File: config.mk
export PLATFORM = ihp-sg13g2
export DESIGN_NAME = subleq_mem_resp
export DESIGN_NICKNAME = d
export VERILOG_FILES = /design/src/rtl/subleq_pkg.sv /design/src/rtl/subleq_ram.sv /design/src/rtl/subleq_mem_resp.sv
export SDC_FILE = /design/constraint.sdc
export NUM_CORES = 2
export LEC_CHECK = 0
export BUFFER_PORTS_ARGS = -buffer_cell sg13g2_buf_1
export CAP_MARGIN = 20
export CORE_MARGIN = 24
export CORE_UTILIZATION = 37
export CTS_CLUSTER_SIZE = 7
export DETAILED_ROUTE_END_ITERATION = 6
export PLACE_DENSITY_LB_ADDON = 0.25
export RECOVER_POWER = 50
export SYNTH_ARGS = -nofsm -noshare
export SYNTH_HDL_FRONTEND = slang
export SYNTH_SLANG_ARGS = --single-unit
File: constraint.sdc
create_clock -name clk -period 2.2 [get_ports clk]
set_input_delay 0.11 -clock clk [delete_from_list [all_inputs] [get_ports clk]]
set_output_delay 0.11 -clock clk [all_outputs]
set_load 0.03 [all_outputs]
File: src/rtl/subleq_pkg.sv
// Shared SUBLEQ definitions: the memory responder state, default widths, and
// the CPU control state encodings that benches use as a reference.
package subleq_pkg;

   localparam int SUBLEQ_DATA_W = 16;
   localparam int SUBLEQ_ADDR_W = 8;

   typedef enum logic [1:0] {
      IDLE    = 2'd0,
      RD_RESP = 2'd1,
      WR_RESP = 2'd2
   } resp_state_e;

   // CPU control state encodings (0..12), kept here so every block agrees
   typedef enum logic [3:0] {
      CPU_RESET     = 4'd0,
      CPU_FETCH_A   = 4'd1,
      CPU_LOAD_A    = 4'd2,
      CPU_FETCH_B   = 4'd3,
      CPU_LOAD_B    = 4'd4,
      CPU_FETCH_C   = 4'd5,
      CPU_LOAD_C    = 4'd6,
      CPU_FETCH_MA  = 4'd7,
      CPU_LOAD_MA   = 4'd8,
      CPU_FETCH_MB  = 4'd9,
      CPU_LOAD_MB   = 4'd10,
      CPU_WRITEBACK = 4'd11,
      CPU_HALT      = 4'd12
   } cpu_state_e;

endpackage

File: src/rtl/subleq_ram.sv
// Single-port synchronous RAM: one write port, registered read, shared address.
module subleq_ram #(
   parameter int W     = 16,
   parameter int DEPTH = 256,
   parameter int AW    = 8
) (
   input  logic          clk,
   input  logic          we,
   input  logic          re,
   input  logic [AW-1:0] a,
   input  logic [W-1:0]  d,
   output logic [W-1:0]  q
);

   logic [W-1:0] mem [DEPTH];

   // write on the edge; read data registered for the following cycle
   always_ff @(posedge clk) begin
      if (we) mem[a] <= d;
      if (re) q <= mem[a];
   end

endmodule

File: src/rtl/subleq_mem_resp.sv
// SUBLEQ memory responder: CPU read/write strobes and host program-load port
// muxed onto one synchronous RAM. Read data appears the cycle after the strobe.
// Optional feature: define SUBLEQ_MEM_PARITY_EN to store an even-parity bit per
// word and flag mismatches on read through par_err.
module subleq_mem_resp
   import subleq_pkg::*;
#(
   parameter int DATA_W = SUBLEQ_DATA_W,
   parameter int ADDR_W = SUBLEQ_ADDR_W,
   parameter int DEPTH  = 256
) (
   input  logic              clk,
   input  logic              rst,
   input  logic              mem_read,
   input  logic              mem_write,
   input  logic [ADDR_W-1:0] addr,
   input  logic [DATA_W-1:0] wdata,
   input  logic              prog_mode,
   input  logic              load_en,
   input  logic [ADDR_W-1:0] load_addr,
   input  logic [DATA_W-1:0] load_data,
   output logic [DATA_W-1:0] rdata,
   output logic              rdata_valid,
   output logic              wr_done,
   output logic              addr_err,
   output logic              cmd_err
`ifdef SUBLEQ_MEM_PARITY_EN
   ,output logic             par_err
`endif
);

`ifdef SUBLEQ_MEM_PARITY_EN
   localparam int RAM_W = DATA_W + 1;
`else
   localparam int RAM_W = DATA_W;
`endif
   localparam logic [ADDR_W:0] DEPTH_C = (ADDR_W+1)'(DEPTH);

   resp_state_e       state, state_nxt;
   logic              cpu_rd, cpu_wr, cpu_in_rng, load_in_rng, host_wr;
   logic              ram_we, ram_re;
   logic [ADDR_W-1:0] ram_a;
   logic [DATA_W-1:0] ram_wd, rd_fresh, rdata_hold;
   logic [RAM_W-1:0]  ram_d, ram_q;
   logic              rd_oor_q, addr_err_nxt, cmd_err_nxt;

   // request decode and CPU/host steering onto the single RAM port
   always_comb begin
      cpu_in_rng   = {1'b0, addr} < DEPTH_C;
      load_in_rng  = {1'b0, load_addr} < DEPTH_C;
      cpu_rd       = mem_read & ~mem_write & ~prog_mode;
      cpu_wr       = mem_write & ~prog_mode;
      host_wr      = load_en & prog_mode;
      ram_a        = prog_mode ? load_addr : addr;
      ram_wd       = prog_mode ? load_data : wdata;
      ram_we       = prog_mode ? (host_wr & load_in_rng) : (cpu_wr & cpu_in_rng);
      ram_re       = cpu_rd & cpu_in_rng;
      addr_err_nxt = ((cpu_rd | cpu_wr) & ~cpu_in_rng) | (host_wr & ~load_in_rng);
      cmd_err_nxt  = (mem_read & mem_write) | (prog_mode & (mem_read | mem_write));
`ifdef SUBLEQ_MEM_PARITY_EN
      ram_d        = {^ram_wd, ram_wd};
`else
      ram_d        = ram_wd;
`endif
   end

   subleq_ram #(.W(RAM_W), .DEPTH(DEPTH), .AW(ADDR_W)) u_ram (
      .clk (clk),
      .we  (ram_we),
      .re  (ram_re),
      .a   (ram_a),
      .d   (ram_d),
      .q   (ram_q)
   );

   // responder state register; reset drops any pending response pulse
   always_ff @(posedge clk) begin
      if (rst) state <= IDLE;
      else     state <= state_nxt;
   end

   // next state follows the strobe accepted this cycle; pulses decode from state
   always_comb begin
      state_nxt   = IDLE;
      rdata_valid = 1'b0;
      wr_done     = 1'b0;
      if (cpu_wr)      state_nxt = WR_RESP;
      else if (cpu_rd) state_nxt = RD_RESP;
      case (state)
         RD_RESP: rdata_valid = 1'b1;
         WR_RESP: wr_done     = 1'b1;
         default: ;
      endcase
   end

   // error pulses and out-of-range read marker, one cycle after the request
   always_ff @(posedge clk) begin
      if (rst) begin
         addr_err <= 1'b0;
         cmd_err  <= 1'b0;
         rd_oor_q <= 1'b0;
      end else begin
         addr_err <= addr_err_nxt;
         cmd_err  <= cmd_err_nxt;
         rd_oor_q <= cpu_rd & ~cpu_in_rng;
      end
   end

   assign rd_fresh = rd_oor_q ? '0 : ram_q[DATA_W-1:0];

   // hold the last returned word until the next accepted read
   always_ff @(posedge clk) begin
      if (rst)                  rdata_hold <= '0;
      else if (state == RD_RESP) rdata_hold <= rd_fresh;
   end

   assign rdata = (state == RD_RESP) ? rd_fresh : rdata_hold;

`ifdef SUBLEQ_MEM_PARITY_EN
   // stored word plus parity bit must XOR to zero for even parity
   assign par_err = (state == RD_RESP) & ~rd_oor_q & (^ram_q);
`endif

endmodule

File: ihp-sg13g2_excerpts/config.mk
# From ihp-sg13g2/config.mk (excerpt)
# The design's config.mk overrides what is set with ?=.
export DONT_USE_CELLS += \
sg13g2_lgcp_1 \
sg13g2_sighold \
sg13g2_slgcp_1 \
sg13g2_dfrbp_2
export IO_PLACER_V ?= Metal2
export IO_PLACER_H ?= Metal3
export CORE_MARGIN ?= 17.5
export PLACE_DENSITY ?= 0.65
export MIN_ROUTING_LAYER    ?= Metal2
export MAX_ROUTING_LAYER    ?= Metal5
File: ihp-sg13g2_excerpts/tech.lef
# From ihp-sg13g2/lef/sg13g2_tech.lef (excerpt)
LAYER Metal1
  TYPE ROUTING ;
  DIRECTION HORIZONTAL ;
  PITCH 0.42 ;
  WIDTH 0.16 ;
END Metal1
LAYER Metal2
  TYPE ROUTING ;
  DIRECTION VERTICAL ;
  PITCH 0.48 ;
  WIDTH 0.20 ;
END Metal2
LAYER Metal3
  TYPE ROUTING ;
  DIRECTION HORIZONTAL ;
  PITCH 0.42 ;
  WIDTH 0.20 ;
END Metal3
LAYER Metal4
  TYPE ROUTING ;
  DIRECTION VERTICAL ;
  PITCH 0.48 ;
  WIDTH 0.20 ;
END Metal4
LAYER Metal5
  TYPE ROUTING ;
  DIRECTION HORIZONTAL ;
  PITCH 0.42 ;
  WIDTH 0.20 ;
END Metal5
# From ihp-sg13g2/lef/sg13g2_stdcell.lef (excerpt)
SITE CoreSite
  CLASS CORE ;
  SIZE 0.48 BY 3.78 ;
END CoreSite
File: ihp-sg13g2_excerpts/setRC.tcl
# From ihp-sg13g2/setRC.tcl (excerpt)
# Resistance in kohm and capacitance in pF, per um of wire. Final timing uses extracted values instead.
set_layer_rc -layer Metal2 -resistance 2.53519E-03 -capacitance 1.69121E-04
set_layer_rc -layer Metal3 -resistance 1.54329E-03 -capacitance 1.82832E-04
set_layer_rc -layer Metal4 -resistance 6.31424E-04 -capacitance 1.66454E-04
set_layer_rc -layer Metal5 -resistance 6.84051E-04 -capacitance 8.57431E-05
set_wire_rc -signal -resistance 2.07259E-03 -capacitance 1.73072E-04
set_wire_rc -clock -resistance 2.48603E-03 -capacitance 1.44812E-04
File: ihp-sg13g2_excerpts/cells.lib
/* Parts of the Liberty data used for synthesis and timing (excerpt, values as in the source).
   Cells: for some kinds of gate, the type with the most instances after synthesis. It also covers
   part of the worst setup path after synthesis. Delay tables are given for some arcs of that path.
   Everything else is left out. */
/* ihp-sg13g2/lib/sg13g2_stdcell_typ_1p20V_25C.lib */
library (sg13g2_stdcell_typ_1p20V_25C) {
  delay_model : table_lookup;
  capacitive_load_unit (1,pf);
  leakage_power_unit : "1pW";
  time_unit : "1ns";
  voltage_unit : "1V";
  input_threshold_pct_fall : 50;
  input_threshold_pct_rise : 50;
  nom_temperature : 25;
  nom_voltage : 1.2;
  output_threshold_pct_fall : 50;
  output_threshold_pct_rise : 50;
  slew_lower_threshold_pct_fall : 20;
  slew_lower_threshold_pct_rise : 20;
  slew_upper_threshold_pct_fall : 80;
  slew_upper_threshold_pct_rise : 80;
  operating_conditions (sg13g2_stdcell_typ_1p20V_25C) {
    process : 1;
    temperature : 25;
    voltage : 1.2;
  }
  lu_table_template (TIMING_DELAY_7x7ds1) {
    variable_1 : input_net_transition;
    variable_2 : total_output_net_capacitance;
  }
  cell (sg13g2_a21oi_1) {
    area : 9.072;
    cell_leakage_power : 114.477;
    pin (Y) {
      direction : "output";
      function : "!((A1*A2)+B1)";
    }
    pin (A1) {
      direction : "input";
      capacitance : 0.00301392;
    }
    pin (A2) {
      direction : "input";
      capacitance : 0.00304949;
    }
    pin (B1) {
      direction : "input";
      capacitance : 0.00287829;
    }
  }
  cell (sg13g2_buf_4) {
    area : 14.5152;
    pin (X) {
      direction : "output";
      function : "A";
      timing () {
        related_pin : "A";
        timing_sense : positive_unate;
        timing_type : combinational;
        cell_rise (TIMING_DELAY_7x7ds1) {
          index_1 ("0.0186, 0.0966, 0.174, 0.3294, 0.6408, 1.263, 2.5074");
          index_2 ("0.001, 0.0936, 0.156, 0.2592, 0.432, 0.72, 1.2");
          values ( \
            "0.0708627, 0.146472, 0.190494, 0.262318, 0.382614, 0.582578, 0.915767", \
            "0.112562, 0.189354, 0.233147, 0.305124, 0.425221, 0.625319, 0.958699", \
            "0.142069, 0.221334, 0.264958, 0.336668, 0.456993, 0.657009, 0.989728", \
            "0.186016, 0.270647, 0.313167, 0.384914, 0.504516, 0.704125, 1.03711", \
            "0.250398, 0.343617, 0.387176, 0.458528, 0.576566, 0.774763, 1.10751", \
            "0.343592, 0.452729, 0.497676, 0.567669, 0.685707, 0.882699, 1.21466", \
            "0.476174, 0.609273, 0.659483, 0.731131, 0.84833, 1.04444, 1.3752" \
          );
        }
      }
    }
    pin (A) {
      direction : "input";
      capacitance : 0.00370215;
    }
  }
  cell (sg13g2_dfrbpq_1) {
    area : 48.9888;
    cell_leakage_power : 510.516;
    pin (Q) {
      direction : "output";
      function : "IQ";
    }
    pin (CLK) {
      direction : "input";
      capacitance : 0.00276968;
    }
    pin (D) {
      direction : "input";
      capacitance : 0.00141962;
    }
    pin (RESET_B) {
      direction : "input";
      capacitance : 0.00508666;
    }
    ff (IQ,IQN) {
      clear : "RESET_B'";
      clocked_on : "CLK";
      next_state : "D";
    }
  }
  cell (sg13g2_mux2_1) {
    area : 18.144;
    pin (X) {
      direction : "output";
      function : "(!S*A0)+(S*A1)";
      timing () {
        related_pin : "A0";
        timing_sense : positive_unate;
        timing_type : combinational;
        cell_fall (TIMING_DELAY_7x7ds1) {
          index_1 ("0.0186, 0.0966, 0.174, 0.3294, 0.6408, 1.263, 2.5074");
          index_2 ("0.001, 0.0234, 0.039, 0.0648, 0.108, 0.18, 0.3");
          values ( \
            "0.0971854, 0.171616, 0.209093, 0.267538, 0.363944, 0.523848, 0.790087", \
            "0.128783, 0.204304, 0.241968, 0.300432, 0.396833, 0.557041, 0.823281", \
            "0.152721, 0.23051, 0.268471, 0.327405, 0.423886, 0.583899, 0.850116", \
            "0.188436, 0.271403, 0.310242, 0.369712, 0.466601, 0.626813, 0.893201", \
            "0.238917, 0.332161, 0.371955, 0.432103, 0.529344, 0.689808, 0.956511", \
            "0.307178, 0.415934, 0.45792, 0.520382, 0.617178, 0.778138, 1.04525", \
            "0.401057, 0.532151, 0.580746, 0.646987, 0.747363, 0.908586, 1.17439" \
          );
        }
      }
    }
    pin (A0) {
      direction : "input";
      capacitance : 0.00278055;
    }
    pin (A1) {
      direction : "input";
      capacitance : 0.00288461;
    }
    pin (S) {
      direction : "input";
      capacitance : 0.00505031;
    }
  }
  cell (sg13g2_nor2_1) {
    area : 7.2576;
    cell_leakage_power : 82.9235;
    pin (Y) {
      direction : "output";
      function : "!(A+B)";
    }
    pin (A) {
      direction : "input";
      capacitance : 0.00304068;
    }
    pin (B) {
      direction : "input";
      capacitance : 0.00291906;
    }
  }
}
== Word level (Yosys, flattened, before mapping) ==
Memory sizes are Yosys's and may differ from the RTL's. A register that Yosys moved wholly into a read port is not among the register bits.
Index checks and enable logic that the tools add are counted.

* Memory bits (writable): 4096
* Memories: 1
* Bits of input ports: 54
* Bits in registers: 19

* Equality and inequality tests: 2
* Multiplexer cells: 10
* Bitwise operators: 10
* Reduce and logical (&&, ||, !) cells: 1

{| class="wikitable"
|+ Memory list
! memory !! depth !! width !! read ports !! clocked after memory_dff !! write ports !! RTL line !! RTL
|-
| u_ram.mem || 256 || 16 || 1 || 1 || 1 || subleq_ram.sv:15 || <nowiki>logic [W-1:0] mem [DEPTH];</nowiki>
|}

{| class="wikitable"
|+ Operator list
! kind !! number
|-
| 16-bit 2-to-1 mux || 2
|-
| 8-bit 2-to-1 mux || 1
|-
| 1-bit AND || 6
|-
| 1-bit 2-to-1 mux || 6
|-
| 2-bit by 1-bit == test with 1-bit output, second input constant || 1
|-
| 2-bit == test, second input constant || 1
|-
| 2-bit 2-to-1 mux || 1
|-
| 1-bit inverter || 2
|-
| 1-bit OR || 2
|-
| 2-bit OR reduction || 1
|}

== Logic depth before layout (Yosys ltp) ==
* Depth in word-level cells: 5
* Gate-level depth with buffers: 14
* Depth with buffers taken out: 7

== Modules after synthesis ==
A second synthesis with hierarchy kept.

* Cells, all modules: 12267
* Area, all modules: 355709.5 sq um

{| class="wikitable"
|+ Modules (own cells, without submodules)
! module !! area an instance (sq um) !! cells each !! instances !! sequential area each (sq um)
|-
| subleq_ram || 353113.1 || 12134 || 1 || 201441.9
|-
| subleq_mem_resp || 2596.4 || 133 || 1 || 930.8
|}

== Worst setup path before layout ==
No wires, ideal clock.

* Kind: in2reg
* Start point: in prog_mode
* End point: reg u_ram.q[10], read port of u_ram.mem
* Setup slack: 0.635 ns
* Setup time: 0.122 ns
* Data required time: 2.078 ns
* Path buffers: 4
* Arrival: 1.443 ns
* Stages on the path: 11
* Path through: buf_16 mux2_2 buf_16 buf_8 buf_4 mux4_1 a22oi_1 a21oi_2 nor4_2 nand4_1 mux2_1

* Longest elaborated chain between the ends: 2

{| class="wikitable"
|+ Ends and longest elaborated chain
! what !! RTL line !! RTL
|-
| start: declaration || subleq_mem_resp.sv:18 || <nowiki>input logic prog_mode,</nowiki>
|-
| 1-bit inverter || subleq_mem_resp.sv:51 || <nowiki>cpu_rd = mem_read & ~mem_write & ~prog_mode;</nowiki>
|-
| 1-bit AND || subleq_mem_resp.sv:51 ||
|-
| end: declaration || subleq_ram.sv:12 || <nowiki>output logic [W-1:0] q</nowiki>
|}

Several ways; a longest one is shown, not always the timed one.
A chain may end at the register's enable or synchronous reset.

== Worst setup path in the final report ==
* Start point: in prog_mode
* End point: reg u_ram.q[12], read port of u_ram.mem

The elaborated chain is that of the path after synthesis.

== The excerpt's cells in the synthesized netlist ==
{| class="wikitable"
|+ Cells by type
! library cell !! number !! area (sq um)
|-
| dfrbpq_1 || 4131 || 202372.7
|-
| a21oi_1 || 3533 || 32051.4
|-
| nor2_1 || 3422 || 24835.5
|-
| buf_4 || 672 || 9754.2
|-
| mux2_1 || 20 || 362.9
|-
| types not in the excerpt (34) || 4918 || 83175.6
|-
| total || 16696 || 352552.3
|}

== Cell delays on the worst setup path before layout ==
No wires, ideal clock.

* Kind: in2reg
* Input arrival: 0.1100 ns

{| class="wikitable"
|+ Arc by arc
! library cell !! pins !! transitions !! input transition (ns) !! fanout !! load (pF) !! arc delay (ns)
|-
| buf_16 || A -> X || fall -> fall || 0.0000 || 7 || 0.0374 || 0.0607
|-
| mux2_2 || S -> X || fall -> rise || 0.0224 || 1 || 0.0173 || 0.1569
|-
| buf_16 || A -> X || rise -> rise || 0.0552 || 5 || 0.0608 || 0.0856
|-
| buf_8 || A -> X || rise -> rise || 0.0305 || 7 || 0.0319 || 0.0738
|-
| buf_4 || A -> X || rise -> rise || 0.0298 || 10 || 0.0983 || 0.1559
|-
| mux4_1 || S0 -> X || rise -> fall || 0.1117 || 1 || 0.0030 || 0.2467
|-
| a22oi_1 || A2 -> Y || fall -> rise || 0.0391 || 1 || 0.0062 || 0.0997
|-
| a21oi_2 || A2 -> Y || rise -> fall || 0.0936 || 1 || 0.0058 || 0.0788
|-
| nor4_2 || A -> Y || fall -> rise || 0.0490 || 1 || 0.0031 || 0.1340
|-
| nand4_1 || C -> Y || rise -> fall || 0.0925 || 1 || 0.0027 || 0.1176
|-
| mux2_1 || A0 -> X || fall -> fall || 0.0791 || 1 || 0.0014 || 0.1231
|}

* Arrival: 1.4429 ns
* Data required time: 2.0779 ns
* Setup slack: 0.6350 ns

==> results.cfg <==
[floorplanning]
dieArea_um2 = 1050000
ios = 74
die_x_mm = 1.02
fp.dieH_mm = 1.02
fp-row-count = 257
initial_utilization_pct = 37.2
tap-cell-count = 0
coreArea_um2 = 948000

[critical_path]
critPathBufInv = 9
path_cells = buf_1 -> buf_8 -> mux2_2 -> buf_8 -> buf_8 -> buf_4 -> buf_8 -> buf_1 -> buf_1 -> mux4_1 -> a22oi_1 -> a21oi_1 -> a221oi_1 -> and3_1 -> buf_8 -> a22oi_1
cp_max_fo = 9
crit_type = input port to register
crit_path_end_kind = register
r2r_slack_ns = 0.26
crit_top_cell = buf_8
worstPathRequired_ns = 2.65
slowest_stage = a221oi_1
slowest_delay_ns = 0.43
critical-path-top-delay-family = buffers and inverters
crit_arrival_ns = 2.77
critPathLaunchType = input port

[logic_synthesis]
ys_seq_area_share_pct = 57.4
synth_most_common_cell = dfrbpq_1
synth_flop_cell = dfrbpq_1
yosys-top-cells-count = dfrbpq_1, a21oi_1, nor2_1
synth_cell_types = 39
synth_area_per_cell_um2 = 21.1
synth_top_area_share_pct = 57.4
synth_area_um2 = 353000
yosys.area.top_type = dfrbpq_1
ys.warnings.count = 1
netlist_instances = 16700
synthTopCellsByArea = dfrbpq_1, mux4_1, a21oi_1
ys_ff_latch = 4131

[detailed_routing]
drc = 0
drt_wl_total_mm = 846
vias = 143000
via_per_inst = 6.00
route.metal3.wl_mm = 397
wl_per_cell_um = 35.5
wl_metal4_mm = 24.0
antenna_left = 0
drt_first_pass_iters = 5
drt_iter0_markers = 7140
wirelength_metal2_mm = 424

[power]
leakagePower_nw = 34700
p_total_mw = 211
powerDensity_nw_per_um2 = 467
ir_drop_uv = 13400

[clock_tree]
clock_sinks = 4131
h-tree-depth = 7
clk_pin_slew_worst_paths_ns = 0.02
clkLatencyLatePin_ns = 0.61
clockBufferDepth = 5
root_buffer = buf_16
cts_tree = built
cts_buffers = 788

[worst_hold_path]
hp-class = input port to register

[finish]
fin_area_um2 = 452000
fillers = 52200
utilization_pct = 47.7
finalNonFillerCells = 23800
seqCellArea_um2 = 202000
drive_above_1_share_pct = 15.4
nNetsFinal = 23800
syn_to_final_growth_pct = 28.3
multi_input_area_um2 = 119000

[placed_design]
post-place-ws_ns = -1.22
dp_hpwl_mm = 660
dp_cells = 22900
io_buffers = 72
placed_cell_area_um2 = 413000
gp_congestion = 0.466

[timing]
fmax_ghz = 0.431
rsz0062_at_grt = yes
worst_pin_slew_ns = 0.684
setup_violations = 37
post-route-period-util_pct = 106
final_hold_viol_count = 0
fin_tns_setup_ns = -0.968
skew_ns = 0.0448
slew_viol_final = 0
setup_ws_ns = -0.123
period_needed_ns = 2.32
drv_fanout = 8
relSlewSlack_pct = 72.7
whs_ns = 0.257

[global_route]
antenna_found_initial = 32
grt_max_degree = 17
grt_pass1_vias = 147000
grt_usage_pct = 10.1
grt_pass1_wl_mm = 1210
grt.overflow.total = 0

[outcome]
status = complete, but fails checks
violations = fanout limit, setup timing

[run]
max-cap-violations = 0
==> kinds of logic after synthesis <==
logic type             Yosys count  share of synthesized area (%)
other                            2                        0.00412
DFF                           4131                           57.4
and+or+nand+nor               4567                           9.70
muxes                         1041                           11.1
buffers and inverters         2021                           8.78
AOI/OAI and AO/OA             4934                           13.0
==> path summary, 6_finish.rpt <==
| kind | from | end | depth (start not counted) |
|---|---|---|---|
| setup / recovery | prog_mode | u_ram.q[12] | 16 |
| hold / removal | addr[6] | u_ram.q[8] | 8 |
| setup reg to reg | u_ram.mem[202][4] | u_ram.q[4] | 9 |
| hold reg to reg | u_ram.mem[19][14] | u_ram.mem[19][14] | 2 |
==> sequential cells by signal, indices dropped and copies added, names as in the netlist <==
signal	cells
u_ram.mem	4096
rdata_hold	16
u_ram.q	16
state	2
cmd_err	1
==> worst register-to-register path, stage by stage, from the launching register on <==
cell	delay, ns
dfrbpq_1	0.18
mux4_1	0.26
a22oi_1	0.23
buf_2	0.14
a21oi_2	0.07
buf_4	0.10
nor4_2	0.29
buf_4	0.20
and4_2	0.24
a22oi_1	0.07
==> layout by cell type, fill, tap and decap left out, types with 3 or more instances in the layout <==
cell type	synthesis	final
a22oi_1	532	532
or4_1	20	20
antennanp	0	22
and2_1	9	9
mux4_1	1020	1020
nand3_1	11	11
buf_1	357	1310
dfrbpq_1	4131	4131
buf_2	388	755
nand3b_1	7	7
buf_16	52	987
or2_1	16	16
nand2_2	6	6
a21oi_2	5	10
o21ai_1	855	855
buf_8	536	1281
buf_4	672	577
nor4_1	13	9
dlygate4sd3_1	0	43
nor2b_1	38	39
nor3_1	66	66
a221oi_1	6	6
nor2_2	3	3
nor2_1	3422	3422
nand4_1	9	9
inv_1	16	17
tiehi	1	4131
nor4_2	25	29
mux2_1	20	19
nand2b_1	14	14
a21o_1	3	3
nand2_1	892	892
a21oi_1	3533	3528
or3_1	5	5
==> area by class of cell <==
class,instances,area share [%]
Timing Repair Buffer,4115,13.8
Clock buffer,838,8.40
Inverter,16,0.0193
Sequential cell,4131,44.7
Tie cell,4132,6.63
Multi-Input combinational cell,10500,26.4
Antenna cell,22,0.0265
Clock inverter,1,0.00120
==> timing repair <==
item / 4_1_cts / 5_1_grt
hold buffers: 43 / 0
setup endpoints to repair: 15 / 15
endpoints found under the hold margin: 482 / 0
resized for setup: 13 / 13
setup buffers: 5 / 3
pin swaps: 5 / 12
==> power by group <==
group | internal [mW] | total (mW) | switching, mW
sequential | 111 | 114 | 2.44
clock | 55.3 | 81.1 | 25.7
combinational | 8.14 | 16.1 | 7.98
==> metal layers <==
layer | part of all wire [%] | GRT usage (%)
Metal4 | 2.8 | 0.305
Metal2 | 50 | 23.1
Metal5 | 0.076 | 0.0222
Metal3 | 47 | 17.5
No activity file was read; power rests on OpenSTA's default activity.
